**config.mk**
```make
export PLATFORM = asap7
export DESIGN_NAME = fetch_decode_buffer_flat
export DESIGN_NICKNAME = d
export VERILOG_FILES = /design/src/rtl/fetch_decode_buffer_if.sv /design/src/rtl/fetch_decode_buffer.sv /design/src/flat_wrapper.sv
export SDC_FILE = /design/constraint.sdc
export NUM_CORES = 1
export LEC_CHECK = 0
export ABC_AREA = 1
export BUFFER_PORTS_ARGS = -buffer_cell BUFx3_ASAP7_75t_R
export CORE_MARGIN = 0.5
export CORE_UTILIZATION = 60
export CORNER = TC
export CTS_BUF_LIST = BUFx16f_ASAP7_75t_R
export DETAILED_ROUTE_END_ITERATION = 6
export GPL_ROUTABILITY_DRIVEN = 0
export MAX_ROUTING_LAYER = M5
export PLACE_DENSITY = 0.89
export SYNTH_ARGS = -nofsm -noshare
export SYNTH_HDL_FRONTEND = slang
export SYNTH_SLANG_ARGS = --single-unit
```
**constraint.sdc**
```tcl
# times in ps, capacitances in fF
create_clock -name clk -period 590 [get_ports clk]
set_input_delay 0 -clock clk [delete_from_list [all_inputs] [get_ports clk]]
set_output_delay 0 -clock clk [all_outputs]
set_load 1 [all_outputs]
```
**src/rtl/fetch_decode_buffer_if.sv**
```systemverilog
// Fetch/decode handshake bundle for fetch_decode_buffer.
// master = fetch/decode control side, slave = the buffer itself.
interface fetch_decode_buffer_if #(
  parameter int INSTR_W = 32,
  parameter int PC_W    = 32,
  parameter int DEPTH   = 4
) ();
  localparam int CW = $clog2(DEPTH + 1);

  logic               in_valid;
  logic [INSTR_W-1:0] in_instr;
  logic [PC_W-1:0]    in_pc;
  logic               in_ready;
  logic               dec_stall;
  logic               itr;
  logic               flush;
  logic               iw;
  logic               out_valid;
  logic [INSTR_W-1:0] out_instr;
  logic [PC_W-1:0]    out_pc;
  logic [CW-1:0]      count;

  modport master (
    output in_valid, in_instr, in_pc, dec_stall, itr, flush, iw,
    input  in_ready, out_valid, out_instr, out_pc, count
  );

  modport slave (
    input  in_valid, in_instr, in_pc, dec_stall, itr, flush, iw,
    output in_ready, out_valid, out_instr, out_pc, count
  );
endinterface

```
**src/rtl/fetch_decode_buffer.sv**
```systemverilog
// DEPTH-entry circular instruction queue between fetch and decode with a registered output stage.
// Optional FDB_BYPASS_EN: an empty queue forwards the input straight into the output stage (1-cycle latency).
module fetch_decode_buffer #(
  parameter int                 INSTR_W   = 32,
  parameter int                 PC_W      = 32,
  parameter int                 DEPTH     = 4,
  parameter logic [INSTR_W-1:0] NOP_INSTR = '0
) (
  input logic                  clk,
  input logic                  reset,
  fetch_decode_buffer_if.slave bus
);
  localparam int PW = $clog2(DEPTH);
  localparam int CW = $clog2(DEPTH + 1);

  typedef struct packed {
    logic [INSTR_W-1:0] instr;
    logic [PC_W-1:0]    pc;
  } entry_t;

  entry_t             mem [DEPTH];
  logic [PW-1:0]      wr_ptr, rd_ptr;
  logic [CW-1:0]      count_q;
  logic               flush_pend;
  logic               out_valid_q;
  logic [INSTR_W-1:0] out_instr_q;
  logic [PC_W-1:0]    out_pc_q;

  logic in_ready, accept, advance, eff_flush, bypass, push, pop;

  // in_ready deliberately has no dec_stall term so fetch keeps filling during decode stalls.
  assign in_ready  = (count_q < CW'(DEPTH)) & ~bus.itr & ~bus.flush;
  assign accept    = bus.in_valid & in_ready;
  assign advance   = ~bus.dec_stall & ~bus.itr;
  assign eff_flush = bus.flush | flush_pend;

`ifdef FDB_BYPASS_EN
  assign bypass = advance & ~eff_flush & ~bus.iw & (count_q == '0) & accept;
`else
  assign bypass = 1'b0;
`endif

  assign push = accept & ~bypass;
  assign pop  = advance & ~eff_flush & ~bus.iw & (count_q != '0);

  assign bus.in_ready  = in_ready;
  assign bus.out_valid = out_valid_q;
  assign bus.out_instr = out_instr_q;
  assign bus.out_pc    = out_pc_q;
  assign bus.count     = count_q;

  // Storage needs no reset; occupancy and pointers define what is live.
  always_ff @(posedge clk) begin
    if (push) mem[wr_ptr] <= '{instr: bus.in_instr, pc: bus.in_pc};
  end

  always_ff @(posedge clk) begin
    if (reset) begin
      wr_ptr      <= '0;
      rd_ptr      <= '0;
      count_q     <= '0;
      flush_pend  <= 1'b0;
      out_valid_q <= 1'b0;
      out_instr_q <= NOP_INSTR;
      out_pc_q    <= '0;
    end else begin
      if (bus.flush) begin
        wr_ptr  <= '0;
        rd_ptr  <= '0;
        count_q <= '0;
      end else begin
        if (push) wr_ptr <= wr_ptr + 1'b1;
        if (pop)  rd_ptr <= rd_ptr + 1'b1;
        count_q <= count_q + CW'(push) - CW'(pop);
      end

      // A flush seen while frozen is remembered and turned into a bubble on the next advance.
      if (!advance) begin
        if (bus.flush) flush_pend <= 1'b1;
      end else if (eff_flush) begin
        out_valid_q <= 1'b0;
        out_instr_q <= NOP_INSTR;
        flush_pend  <= 1'b0;
      end else if (bus.iw) begin
        out_valid_q <= 1'b0;
        out_instr_q <= NOP_INSTR;
      end else if (bypass) begin
        out_valid_q <= 1'b1;
        out_instr_q <= bus.in_instr;
        out_pc_q    <= bus.in_pc;
      end else if (count_q != '0) begin
        out_valid_q <= 1'b1;
        out_instr_q <= mem[rd_ptr].instr;
        out_pc_q    <= mem[rd_ptr].pc;
      end else begin
        out_valid_q <= 1'b0;
        out_instr_q <= NOP_INSTR;
      end
    end
  end
endmodule

```
**src/flat_wrapper.sv**
```systemverilog
// flat-port wrapper written by rule: the top's interface ports become plain ports
module fetch_decode_buffer_flat 
#(
  parameter int                 INSTR_W   = 32,
  parameter int                 PC_W      = 32,
  parameter int                 DEPTH     = 4,
  parameter logic [INSTR_W-1:0] NOP_INSTR = '0
)
  (clk, reset, bus_in_valid, bus_in_instr, bus_in_pc, bus_dec_stall, bus_itr, bus_flush, bus_iw, bus_in_ready, bus_out_valid, bus_out_instr, bus_out_pc, bus_count);
  fetch_decode_buffer_if #(.INSTR_W(INSTR_W), .PC_W(PC_W), .DEPTH(DEPTH)) bus_i ();
  input logic clk;
  input logic reset;
  input wire logic [$bits(bus_i.in_valid)-1:0] bus_in_valid;
  input wire logic [$bits(bus_i.in_instr)-1:0] bus_in_instr;
  input wire logic [$bits(bus_i.in_pc)-1:0] bus_in_pc;
  input wire logic [$bits(bus_i.dec_stall)-1:0] bus_dec_stall;
  input wire logic [$bits(bus_i.itr)-1:0] bus_itr;
  input wire logic [$bits(bus_i.flush)-1:0] bus_flush;
  input wire logic [$bits(bus_i.iw)-1:0] bus_iw;
  output wire logic [$bits(bus_i.in_ready)-1:0] bus_in_ready;
  output wire logic [$bits(bus_i.out_valid)-1:0] bus_out_valid;
  output wire logic [$bits(bus_i.out_instr)-1:0] bus_out_instr;
  output wire logic [$bits(bus_i.out_pc)-1:0] bus_out_pc;
  output wire logic [$bits(bus_i.count)-1:0] bus_count;
  assign bus_i.in_valid = bus_in_valid;
  assign bus_i.in_instr = bus_in_instr;
  assign bus_i.in_pc = bus_in_pc;
  assign bus_i.dec_stall = bus_dec_stall;
  assign bus_i.itr = bus_itr;
  assign bus_i.flush = bus_flush;
  assign bus_i.iw = bus_iw;
  assign bus_in_ready = bus_i.in_ready;
  assign bus_out_valid = bus_i.out_valid;
  assign bus_out_instr = bus_i.out_instr;
  assign bus_out_pc = bus_i.out_pc;
  assign bus_count = bus_i.count;
  fetch_decode_buffer #(.INSTR_W(INSTR_W), .PC_W(PC_W), .DEPTH(DEPTH), .NOP_INSTR(NOP_INSTR)) u_core (.clk(clk), .reset(reset), .bus(bus_i));
endmodule
```
==> flow_metrics.tcl, run 1 <==
set metrics [dict create \
    final_area_um2 244 \
    antennaDiodeCount 0 \
    switching_share_pct 23.7 \
    portBuffers 139 \
    overflow 0 \
    post_route_cells_drive_above_1_share_pct 28.5 \
    synthesis.nets 1608 \
    synth_comb_area_leader "compound AO/OA/AOI/OAI gates" \
    vdd_ir_drop_max_uv 2230 \
    holdPathStages 5 \
    synth-simple-area-share_pct 16.3 \
    required_ps 643 \
    worst_pin_slew_ps 224 \
    yosysUniqueCellTypes 25 \
    viasPerCell 7.03 \
    crit_family "simple AND/OR/NAND/NOR gates" \
    critical_path_buf_inv_count 2 \
    synth_seq_cells 331 \
    drc 0 \
    die-area_um2 391 \
    dp_hpwl_um 2250 \
    num_io_pins 140 \
    outcome "finished clean" \
    clk_latency_ps 73 \
    grt_util_all_layers_pct 15.7 \
    p_sw_uw 341 \
    dp.cells 1715 \
    num_rows 69 \
    cts_buffers 18 \
    cts_tree "done" \
    nNetsFinal 1935 \
    postRouteAntennaNets 0 \
    totalNegativeSetupSlack_ps 0 \
    setup_violations 0 \
    finalCritPeriodShare_pct 65.8 \
    die_height_um 19.8 \
    drt_iter0_drc 246 \
    hold_violations 0 \
    fmax_mhz 2580 \
    routed_wl_um 3800 \
    hold_path_startpoint "bus_dec_stall" \
    grt_max_degree 129 \
    placed_area_um2 217 \
    yosys-top-cells-area "DFFHQNx1 (46%), OAI21x1 (16%), NAND2x1 (12%)" \
    p_clk_share_pct 33.6 \
    synthCells 1536 \
    p_seq_share_pct 54.3 \
    min_to "u_core.bus.out_valid" \
    ctsHoldBuffers 266 \
    htree_levels 1 \
    cts_root_buf "BUFx16f" \
    syn_area_um2 211 \
    synth-seq-area-share_pct 45.7 \
    grt_pass1_vias 13600 \
    path_class "register to register" \
    path_clk_slew_ps 17 \
    min_period_ps 388 \
    core_region_area_um2 348 \
    start_kind "register" \
    grt_setup_unrepaired "false" \
    ctsResizeCount 0 \
    worstRegToRegCells 6 \
    clock_sinks 331 \
    synth-xor-area-share_pct 0.0759 \
    power_density_mw_per_mm2 5900 \
    max_cap_viol_count 0 \
    finClkSkew_ps 8.22 \
    avgSynthCellArea_um2 0.138 \
    synth_top_area_share_pct 45.7 \
    area_growth_pct 15.6 \
    crit_chain "AND3x1 > AND3x4 > BUFx6f > NAND2x1 > BUFx2 > OAI21x1" \
    clk_path_buf_depth 3 \
    crit_slowest_cell "AND3x4" \
    synth-compound-area-share_pct 30.4 \
    cts_setup_buffers 0 \
    firstDrtPassIters 4 \
    p_leak_nw 243 \
    slowest_delay_ps 97 \
    r2r_end "u_core.mem[3][46]" \
    worst-path-max-fanout 59 \
    grt_pass1_wl_um 6340 \
    initial_core_util_pct 60.7 \
    regToRegStartpoint "u_core.bus.count[2]" \
    wire_per_inst_um 1.89 \
    worstPathArrival_ps 441 \
    route.vias.total 14200 \
    hold_path_class "input port to register" \
    end_kind "register" \
    slew_headroom_pct 30.1 \
    intPower_mw 1.10 \
    synth_area_leader_cell "DFFHQNx1" \
    reg2reg_slack_ps 202 \
    yosysWarnings 1 \
    fin_cells 2013 \
    die_w_um 19.8 \
    slew_violations 0 \
    synthAdderAreaFrac_pct 0.0966 \
    pwr-share-comb_pct 12.1 \
]
==> cells in the final DEF, fill, tap and decap left out <==
cell and instances:
AOI21x1 38, BUFx6f 10, NAND2x1 292, AND3x1 3, DFFHQNx3 1, NOR3x1 2
INVx6 1, AO21x1 290, BUFx3 145, INVx5 1, OAI21x1 293, AND3x4 4
BUFx16f 21, DFFHQNx2 1, NOR2x2 1, INVx2 8, BUFx2 266, AND4x1 1
NAND2x2 2, XNOR2x2 1, AND2x2 67, FAx1 1, INVx1 78, OA21x2 2
AO32x1 1, INVx3 4, DFFHQNx1 329, NOR2x1 12
==> flip-flops by register name, summed over array words and instances (netlist names), named ones only <==
| register | cells |
|---|---|
| u_core.mem | 256 |
| u_core.bus.out_instr | 32 |
| u_core.bus.out_pc | 32 |
| u_core.bus.count | 3 |
| u_core.rd_ptr | 2 |
| u_core.wr_ptr | 2 |
| u_core.bus.out_valid | 1 |
| u_core.flush_pend | 1 |
==> logic make-up (layout without fill, tap and decap cells) <==
kind of cell | Yosys count | count (layout)
flops | 331 | 331
compound gates | 624 | 624
buf+inv | 195 | 534
simple gates | 384 | 384
xor+xnor | 1 | 1
fa+ha+maj | 1 | 1
==> synthesized netlist by cell type <==
cell	instances
DFFHQNx1	331
OAI21x1	293
NAND2x1	292
AO21x1	290
INVx1	79
AND2x2	67
BUFx2	54
AOI21x1	38
BUFx6f	35
BUFx4f	16
NOR2x1	12
BUFx3	6
AND3x4	4
AND3x1	3
BUFx12f	3
NAND2x2	2
NOR3x1	2
OA21x2	2
AND4x1	1
AO32x1	1
FAx1	1
INVx2	1
INVx3	1
NOR2x2	1
XNOR2x2	1
==> worst reg2reg max path, delay by kind of cell, from the launching register on <==
family,cells,stage delay [ps]
AOI/OAI and AO/OA,1,7
and+or+nand+nor,3,176
buffers and inverters,2,113
DFF,1,73
==> through the flow <==
stage / power, mW / hold WS [ps] / utilization, % / setup WS (ps)
floorplan: 0.925 / 7.12 / - / 332
global placement: 0.952 / 29.7 / 62.5 / 227
detailed placement: 0.956 / 30.3 / 62.5 / 224
CTS: 1.44 / 0.809 / 70.2 / 213
global route: 1.47 / 0.734 / 70.2 / 193
finish: 1.44 / 2.72 / 70.2 / 202
==> area by class of cell <==
class                   count  area (um2)
well taps                 138        4.02
fillers                  1609         104
flip-flops and latches    331        96.6
repair buffers            421        33.5
clock inverters            11       0.758
multi-input cells        1010        99.1
clock buffers              21        6.74
inverters                  81        3.63
==> worst max path at each step <==
stage | startpoint | slack, ps | end | cells past startpoint
after floorplan | u_core.bus.count[0] | 332 | u_core.bus.count[1] | 6
after global placement | u_core.bus.count[2] | 227 | u_core.mem[3][58] | 5
after detailed placement | u_core.bus.count[2] | 224 | u_core.mem[3][58] | 5
after CTS | u_core.bus.count[2] | 213 | u_core.mem[2][48] | 6
after global routing | u_core.bus.count[2] | 193 | u_core.mem[2][45] | 6
final | u_core.bus.count[2] | 202 | u_core.mem[3][46] | 6
==> layer usage <==
| layer | GRT usage, % | vias up | routed length [um] |
|---|---|---|---|
| M7 | - | - | 0 |
| M6 | - | 0 | 0 |
| M5 | 1.63 | 0 | 71 |
| M4 | 1.88 | 96 | 353 |
| M3 | 26.7 | 711 | 2000 |
| M2 | 27.8 | 7642 | 1380 |
| M1 | - | 5712 | - |
==> power by group through the flow <==
| stage | clock (mW) | combinational (mW) | sequential, mW |
|---|---|---|---|
| after global placement | 0 | 0.148 | 0.805 |
| after detailed placement | 0 | 0.150 | 0.806 |
| after floorplan | 0 | 0.123 | 0.802 |
| final | 0.485 | 0.174 | 0.783 |
| after CTS | 0.485 | 0.174 | 0.785 |
| after global routing | 0.502 | 0.183 | 0.785 |
Note: power is estimated with default switching activity, not from simulation.
==> run 2, diff against run 1 <==
--- a/config.mk
+++ b/config.mk
@@ -5,7 +5,7 @@
 export SDC_FILE = /design/constraint.sdc
 export NUM_CORES = 1
 export LEC_CHECK = 0
-export ABC_AREA = 1
+export ABC_AREA = 0
 export BUFFER_PORTS_ARGS = -buffer_cell BUFx3_ASAP7_75t_R
 export CORE_MARGIN = 0.5
 export CORE_UTILIZATION = 60
==> constraint.sdc (replaced) <==
# times in ps, capacitances in fF
create_clock -name clk -period 395 [get_ports clk]
set_input_delay 0 -clock clk [delete_from_list [all_inputs] [get_ports clk]]
set_output_delay 0 -clock clk [all_outputs]
set_load 1 [all_outputs]
==> run 2 against run 1 <==
- non-clock buffer count increased by 2
- worst hold slack better by 0.31 ps
- largest cell class is now flip-flops and latches
- cell count rose by 3.8%
- utilization rose by 0.60 points
- worst setup slack got worse by 160 ps
==> flow_metrics.tcl, run 2 <==
set metrics [dict create \
    hold_path_class "input port to register" \
    dp_hpwl_um 2050 \
    htree_levels 1 \
    synth_top_area_share_pct 46.7 \
    r2r_end "u_core.bus.count[1]" \
    synthesis.nets 1690 \
    min_to "u_core.mem[1][15]" \
    viasPerCell 6.95 \
    critical_path_buf_inv_count 4 \
    syn_area_um2 207 \
    reg2reg_slack_ps 39 \
    antennaDiodeCount 0 \
    totalNegativeSetupSlack_ps 0 \
    worst_pin_slew_ps 220 \
    overflow 0 \
    yosysWarnings 1 \
    max_cap_viol_count 0 \
    avgSynthCellArea_um2 0.128 \
    finClkSkew_ps 7.40 \
    synth_seq_cells 331 \
    die-area_um2 383 \
    yosysUniqueCellTypes 31 \
    path_clk_slew_ps 20 \
    routed_wl_um 3880 \
    largest_register_ffs 256 \
    clk_path_buf_depth 3 \
    cts_tree "done" \
    crit_family "simple AND/OR/NAND/NOR gates" \
    final_cell_mix "DFFHQNx1 (329), AO21x1 (322), NOR2x1 (290), BUFx2 (268), INVx1 (207)" \
    synth_area_leader_cell "DFFHQNx1" \
    post_route_cells_drive_above_1_share_pct 31.5 \
    clock_sinks 331 \
    vdd_ir_drop_max_uv 4780 \
    yosysMostFrequentCell "DFFHQNx1" \
    synthFlopType "DFFHQNx1" \
    num_io_pins 140 \
    area_growth_pct 16.4 \
    cts_root_buf "BUFx16f" \
    worstRegToRegCells 9 \
    regToRegStartpoint "u_core.bus.count[2]" \
    synth-seq-area-share_pct 46.7 \
    clk_latency_ps 71 \
    wire_per_inst_um 1.86 \
    grt_pass1_wl_um 6320 \
    final_area_um2 241 \
    slowest_delay_ps 79 \
    min_period_ps 356 \
    die_height_um 19.6 \
    num_rows 68 \
    required_ps 454 \
    path_class "register to register" \
    yosys-top-cells-area "DFFHQNx1 (47%), AO21x1 (14%), NOR2x1 (12%)" \
    power_density_mw_per_mm2 8970 \
    regMostFlops "u_core.mem" \
    die_w_um 19.6 \
    firstDrtPassIters 4 \
    route.vias.total 14500 \
    grt_max_degree 93 \
    finalCritPeriodShare_pct 90.1 \
    worst-path-max-fanout 9 \
    crit_slowest_cell "DFFHQNx1" \
    async_reset_ff_share_pct 0 \
    holdWs_ps 3.03 \
    final_common_cell "DFFHQNx1" \
    outcome "finished clean" \
    end_kind "register" \
    grt_pass1_vias 13800 \
    grt_setup_unrepaired "false" \
    drt_iter0_drc 339 \
    fin_cells 2090 \
    postRouteAntennaNets 0 \
    nNetsFinal 2016 \
    holdPathStages 5 \
    portBuffers 139 \
    drc 0 \
    start_kind "register" \
    slew_violations 0 \
    hold_path_startpoint "bus_in_pc[15]" \
    fmax_mhz 2810 \
    worstPathArrival_ps 415 \
    synthTopCellsByCount "DFFHQNx1 (331), AO21x1 (322), NOR2x1 (290)" \
    setup_violations 0 \
    synthCells 1618 \
    crit_chain "AND2x2 > OR5x1 > AO21x1 > INVx1 > FAx1 > OR3x1 > BUFx2 > INVx1 > BUFx2" \
    p_leak_nw 229 \
    slew_headroom_pct 31.2 \
    core_region_area_um2 340 \
    dp.cells 1792 \
    fin_util_pct 70.8 \
    ctsResizeCount 0 \
    placed_area_um2 214 \
    grt_util_all_layers_pct 15.8 \
    initial_core_util_pct 60.8 \
    cts_buffers 18 \
    hold_violations 0 \
]
-- run 2: cell types whose count changed in the layout (fill, tap and decap cells not counted), moves of 36 or more --
cell / change
NOR2x1: +278
AOI21x1: -38
INVx1: +129
OR3x1: +36
NAND2x1: -164
OAI21x1: -292
AND2x2: -62
OA211x2: +96
-- run 2: cells by family (layout without fill, tap and decap cells) --
group / Yosys count / in the layout / share of synthesized area (%)
AOI/OAI and AO/OA: 456 / 456 / 21.6
xor gates and xnor gates: 2 / 2 / 0.155
adders and majority gates: 2 / 2 / 0.162
buffers and inverters: 323 / 659 / 9.61
DFF: 331 / 331 / 46.7
and+or+nand+nor: 504 / 504 / 21.8
-- run 2: area by class of cell --
type,instances,area (um2)
repair buffers,423,33.9
clock buffers,19,6.09
well taps,136,3.97
inverters,206,9.03
multi-input cells,964,90.4
fillers,1518,99.3
flip-flops and latches,331,96.6
clock inverters,11,0.875
-- run 2: where the power goes --
part	leakage, nW	switching, mW	internal, mW	total [mW]
Clock	10.3	0.336	0.340	0.676
Sequential	72.6	0.0603	1.11	1.17
Combinational	146	0.113	0.199	0.313
Total	229	0.510	1.65	2.16
-- run 2: what timing repair did --
item                                   in CTS  in global routing
hold buffers                              268                  0
endpoints found under the hold margin     266                  0
setup buffers                               0                  0
-- run 2: how the worst max path moves through the flow --
stage                             start             endpoint  slack, ps  depth (start not counted)
floorplan           u_core.bus.count[1]  u_core.bus.count[2]         85                          9
global placement    u_core.bus.count[2]  u_core.bus.count[2]         72                          8
detailed placement  u_core.bus.count[2]  u_core.bus.count[2]         66                          8
CTS                 u_core.bus.count[2]  u_core.bus.count[1]         45                          9
global route        u_core.bus.count[2]  u_core.bus.count[1]         26                          9
finish              u_core.bus.count[2]  u_core.bus.count[1]         39                          9
-- run 2: metrics by stage --
step / power, mW / worst slack, ps
2_1_floorplan: 1.41 / 85.3
3_3_place_gp: 1.45 / 72.2
6_report: 2.16 / 39.1
4_1_cts: 2.16 / 45.1
3_5_place_dp: 1.45 / 66.2
5_1_grt: 2.21 / 26.3
-- run 2: per-layer routing --
layer  track usage (%)  wire [um]  vias to the layer above  part of all wire (%)
M6                   -          0                        0                     0
M3                26.9       2000                      875                    52
M1                   -          -                     5867                     -
M2                27.6       1390                     7647                    36
M5                2.23        110                        0                   2.8
M4                1.98        373                      129                   9.6
M7                   -          0                        -                     0
-- run 2: worst reg2reg max path: stages, from the launching register on --
cell and delay [ps]:
DFFHQNx1 79, AND2x2 35, OR5x1 64, AO21x1 34, INVx1 14, FAx1 41, OR3x1 34, BUFx2 20
INVx1 8, BUFx2 17
==> run 3, diff against run 2 <==
--- a/config.mk
+++ b/config.mk
@@ -11,8 +11,10 @@
 export CORE_UTILIZATION = 60
 export CORNER = TC
 export CTS_BUF_LIST = BUFx16f_ASAP7_75t_R
+export CTS_CLUSTER_SIZE = 10
 export DETAILED_ROUTE_END_ITERATION = 6
 export GPL_ROUTABILITY_DRIVEN = 0
+export GPL_TIMING_DRIVEN = 0
 export MAX_ROUTING_LAYER = M5
 export PLACE_DENSITY = 0.89
 export SYNTH_ARGS = -nofsm -noshare
==> run 3 against run 2 <==
- wire length increased by 18%
- via count up 7.7%
- sequential power about the same
- critical path depth rose by 1
- register-to-register slack improved by 10 ps
- critical path type unchanged
==> flow_metrics.tcl, run 3 (synthesis results as in run 2) <==
set metrics [dict create \
    crit_chain "AND2x2 > OR5x1 > BUFx2 > AO21x1 > INVx1 > FAx1 > OR3x1 > BUFx2 > INVx1 > BUFx2" \
    path_clk_slew_ps 10 \
    grt_pass1_wl_um 7190 \
    hold_violations 0 \
    critical_path_buf_inv_count 5 \
    final_cell_mix "BUFx2 (343), DFFHQNx1 (331), AO21x1 (322), NOR2x1 (290), INVx1 (207)" \
    cts_tree "done" \
    area_growth_pct 23.9 \
    die_w_um 19.6 \
    slew_violations 0 \
    grt_max_degree 11 \
    nNetsFinal 2142 \
    clock_sinks 331 \
    crit_slowest_cell "DFFHQNx1" \
    slowest_delay_ps 70 \
    cts_root_buf "BUFx16f" \
    fmax_mhz 2890 \
    worst-path-max-fanout 5 \
    grt_util_m3_pct 31.0 \
    die-area_um2 383 \
    grt_util_all_layers_pct 18.6 \
    slew_headroom_pct 71.8 \
    max_cap_viol_count 0 \
    drc 0 \
    clk_latency_ps 73 \
    htree_levels 2 \
    grt-busiest-layer "M2" \
    routed_wl_um 4570 \
    grt_use_m4_pct 3.10 \
    p_leak_nw 258 \
    start_kind "register" \
    initial_core_util_pct 60.8 \
    cts_buffers 39 \
    portBuffers 138 \
    clk_path_buf_depth 3 \
    grt_pass1_vias 14900 \
    setup_violations 0 \
    path_class "register to register" \
    overflow 0 \
    hold_path_class "input port to register" \
    outcome "finished clean" \
    dp_hpwl_um 2880 \
    final_common_cell "BUFx2" \
    wire_per_inst_um 2.07 \
    viasPerCell 7.08 \
    m2_usage_pct 32.5 \
    cts_setup_buffers 0 \
    finClkSkew_ps 5.72 \
    fin_total_pwr_mw 2.61 \
    grt_setup_unrepaired "false" \
    totalNegativeSetupSlack_ps 0 \
    worst_pin_slew_ps 90.1 \
    route.vias.total 15600 \
    postRouteAntennaNets 0 \
    end_kind "register" \
    firstDrtPassIters 4 \
    num_rows 68 \
    core_region_area_um2 340 \
    antennaDiodeCount 0 \
    fin_cells 2208 \
    num_io_pins 140 \
    min_period_ps 346 \
    post_route_cells_drive_above_1_share_pct 35.3 \
    fin_util_pct 75.3 \
    dp.cells 1892 \
    worstPathArrival_ps 406 \
    die_height_um 19.6 \
    power_density_mw_per_mm2 10200 \
    regMostFlops "u_core.mem" \
    crit_family "simple AND/OR/NAND/NOR gates" \
    crit_path_frequent_cell "BUFx2" \
    finalCritPeriodShare_pct 87.5 \
    drt_iter0_drc 296 \
    vdd_ir_drop_max_uv 4110 \
    ctsResizeCount 0 \
    largest_register_ffs 256 \
    required_ps 455 \
]
[run 3: changes by cell type in the layout (fill, tap and decap cells not counted)]
cell	delta
DFFHQNx3	-1
BUFx2	+75
INVx2	-9
BUFx4f	+12
BUFx3	+15
BUFx16f	+22
DFFHQNx2	-1
DFFHQNx1	+2
BUFx12f	+3
[run 3: tightest hold or removal path, cell delays in order]
cell and delay (ps):
BUFx2 15, BUFx2 17, BUFx3 16, BUFx2 20, AO21x1 21
[run 3: layer usage]
layer  vias up  wire (um)
M7           -          0
M6           0          0
M5           0        141
M4         165        517
M3        1128       2320
M2        8238       1590
M1        6111          -
[run 3: area by class of cell]
cell class | count | area, um2
timing repair buffer | 411 | 32.0
inverter | 206 | 9.01
fill | 1465 | 83.9
clock inverter | 2 | 0.365
multi-input combinational | 964 | 90.4
buffer | 117 | 10.8
sequential | 331 | 96.5
clock buffer | 41 | 13.2
tap | 136 | 3.97
[run 3: through the flow]
step / worst slack [ps] / hold WS [ps] / cell area, um2
floorplan: 85.3 / 7.60 / 207
global placement: 75.1 / 27.0 / 223
detailed placement: 73.1 / 27.3 / 223
CTS: 50.9 / 0.306 / 256
global route: 39.6 / 0.849 / 256
finish: 49.3 / 3.34 / 256
[run 3: timing repair]
action / CTS / global route
setup endpoints to repair: 0 / 0
endpoints found under the hold margin: 273 / 0
hold buffers: 273 / 0
[run 3: final timing paths]
kind / start / end / slack (ps) / depth (start not counted)
setup reg to reg: u_core.bus.count[1] / u_core.bus.count[1] / 49 / 10
hold / removal: bus_in_pc[7] / u_core.mem[0][7] / 3 / 5
setup / recovery: u_core.bus.count[1] / u_core.bus.count[1] / 49 / 10
hold reg to reg: u_core.bus.out_pc[28] / u_core.bus.out_pc[28] / 66 / 2
[run 3: power breakdown]
part           internal [mW]  switching (mW)  total (mW)
logic                  0.201           0.117       0.318
registers               1.12          0.0608        1.18
clock network          0.709           0.397        1.11
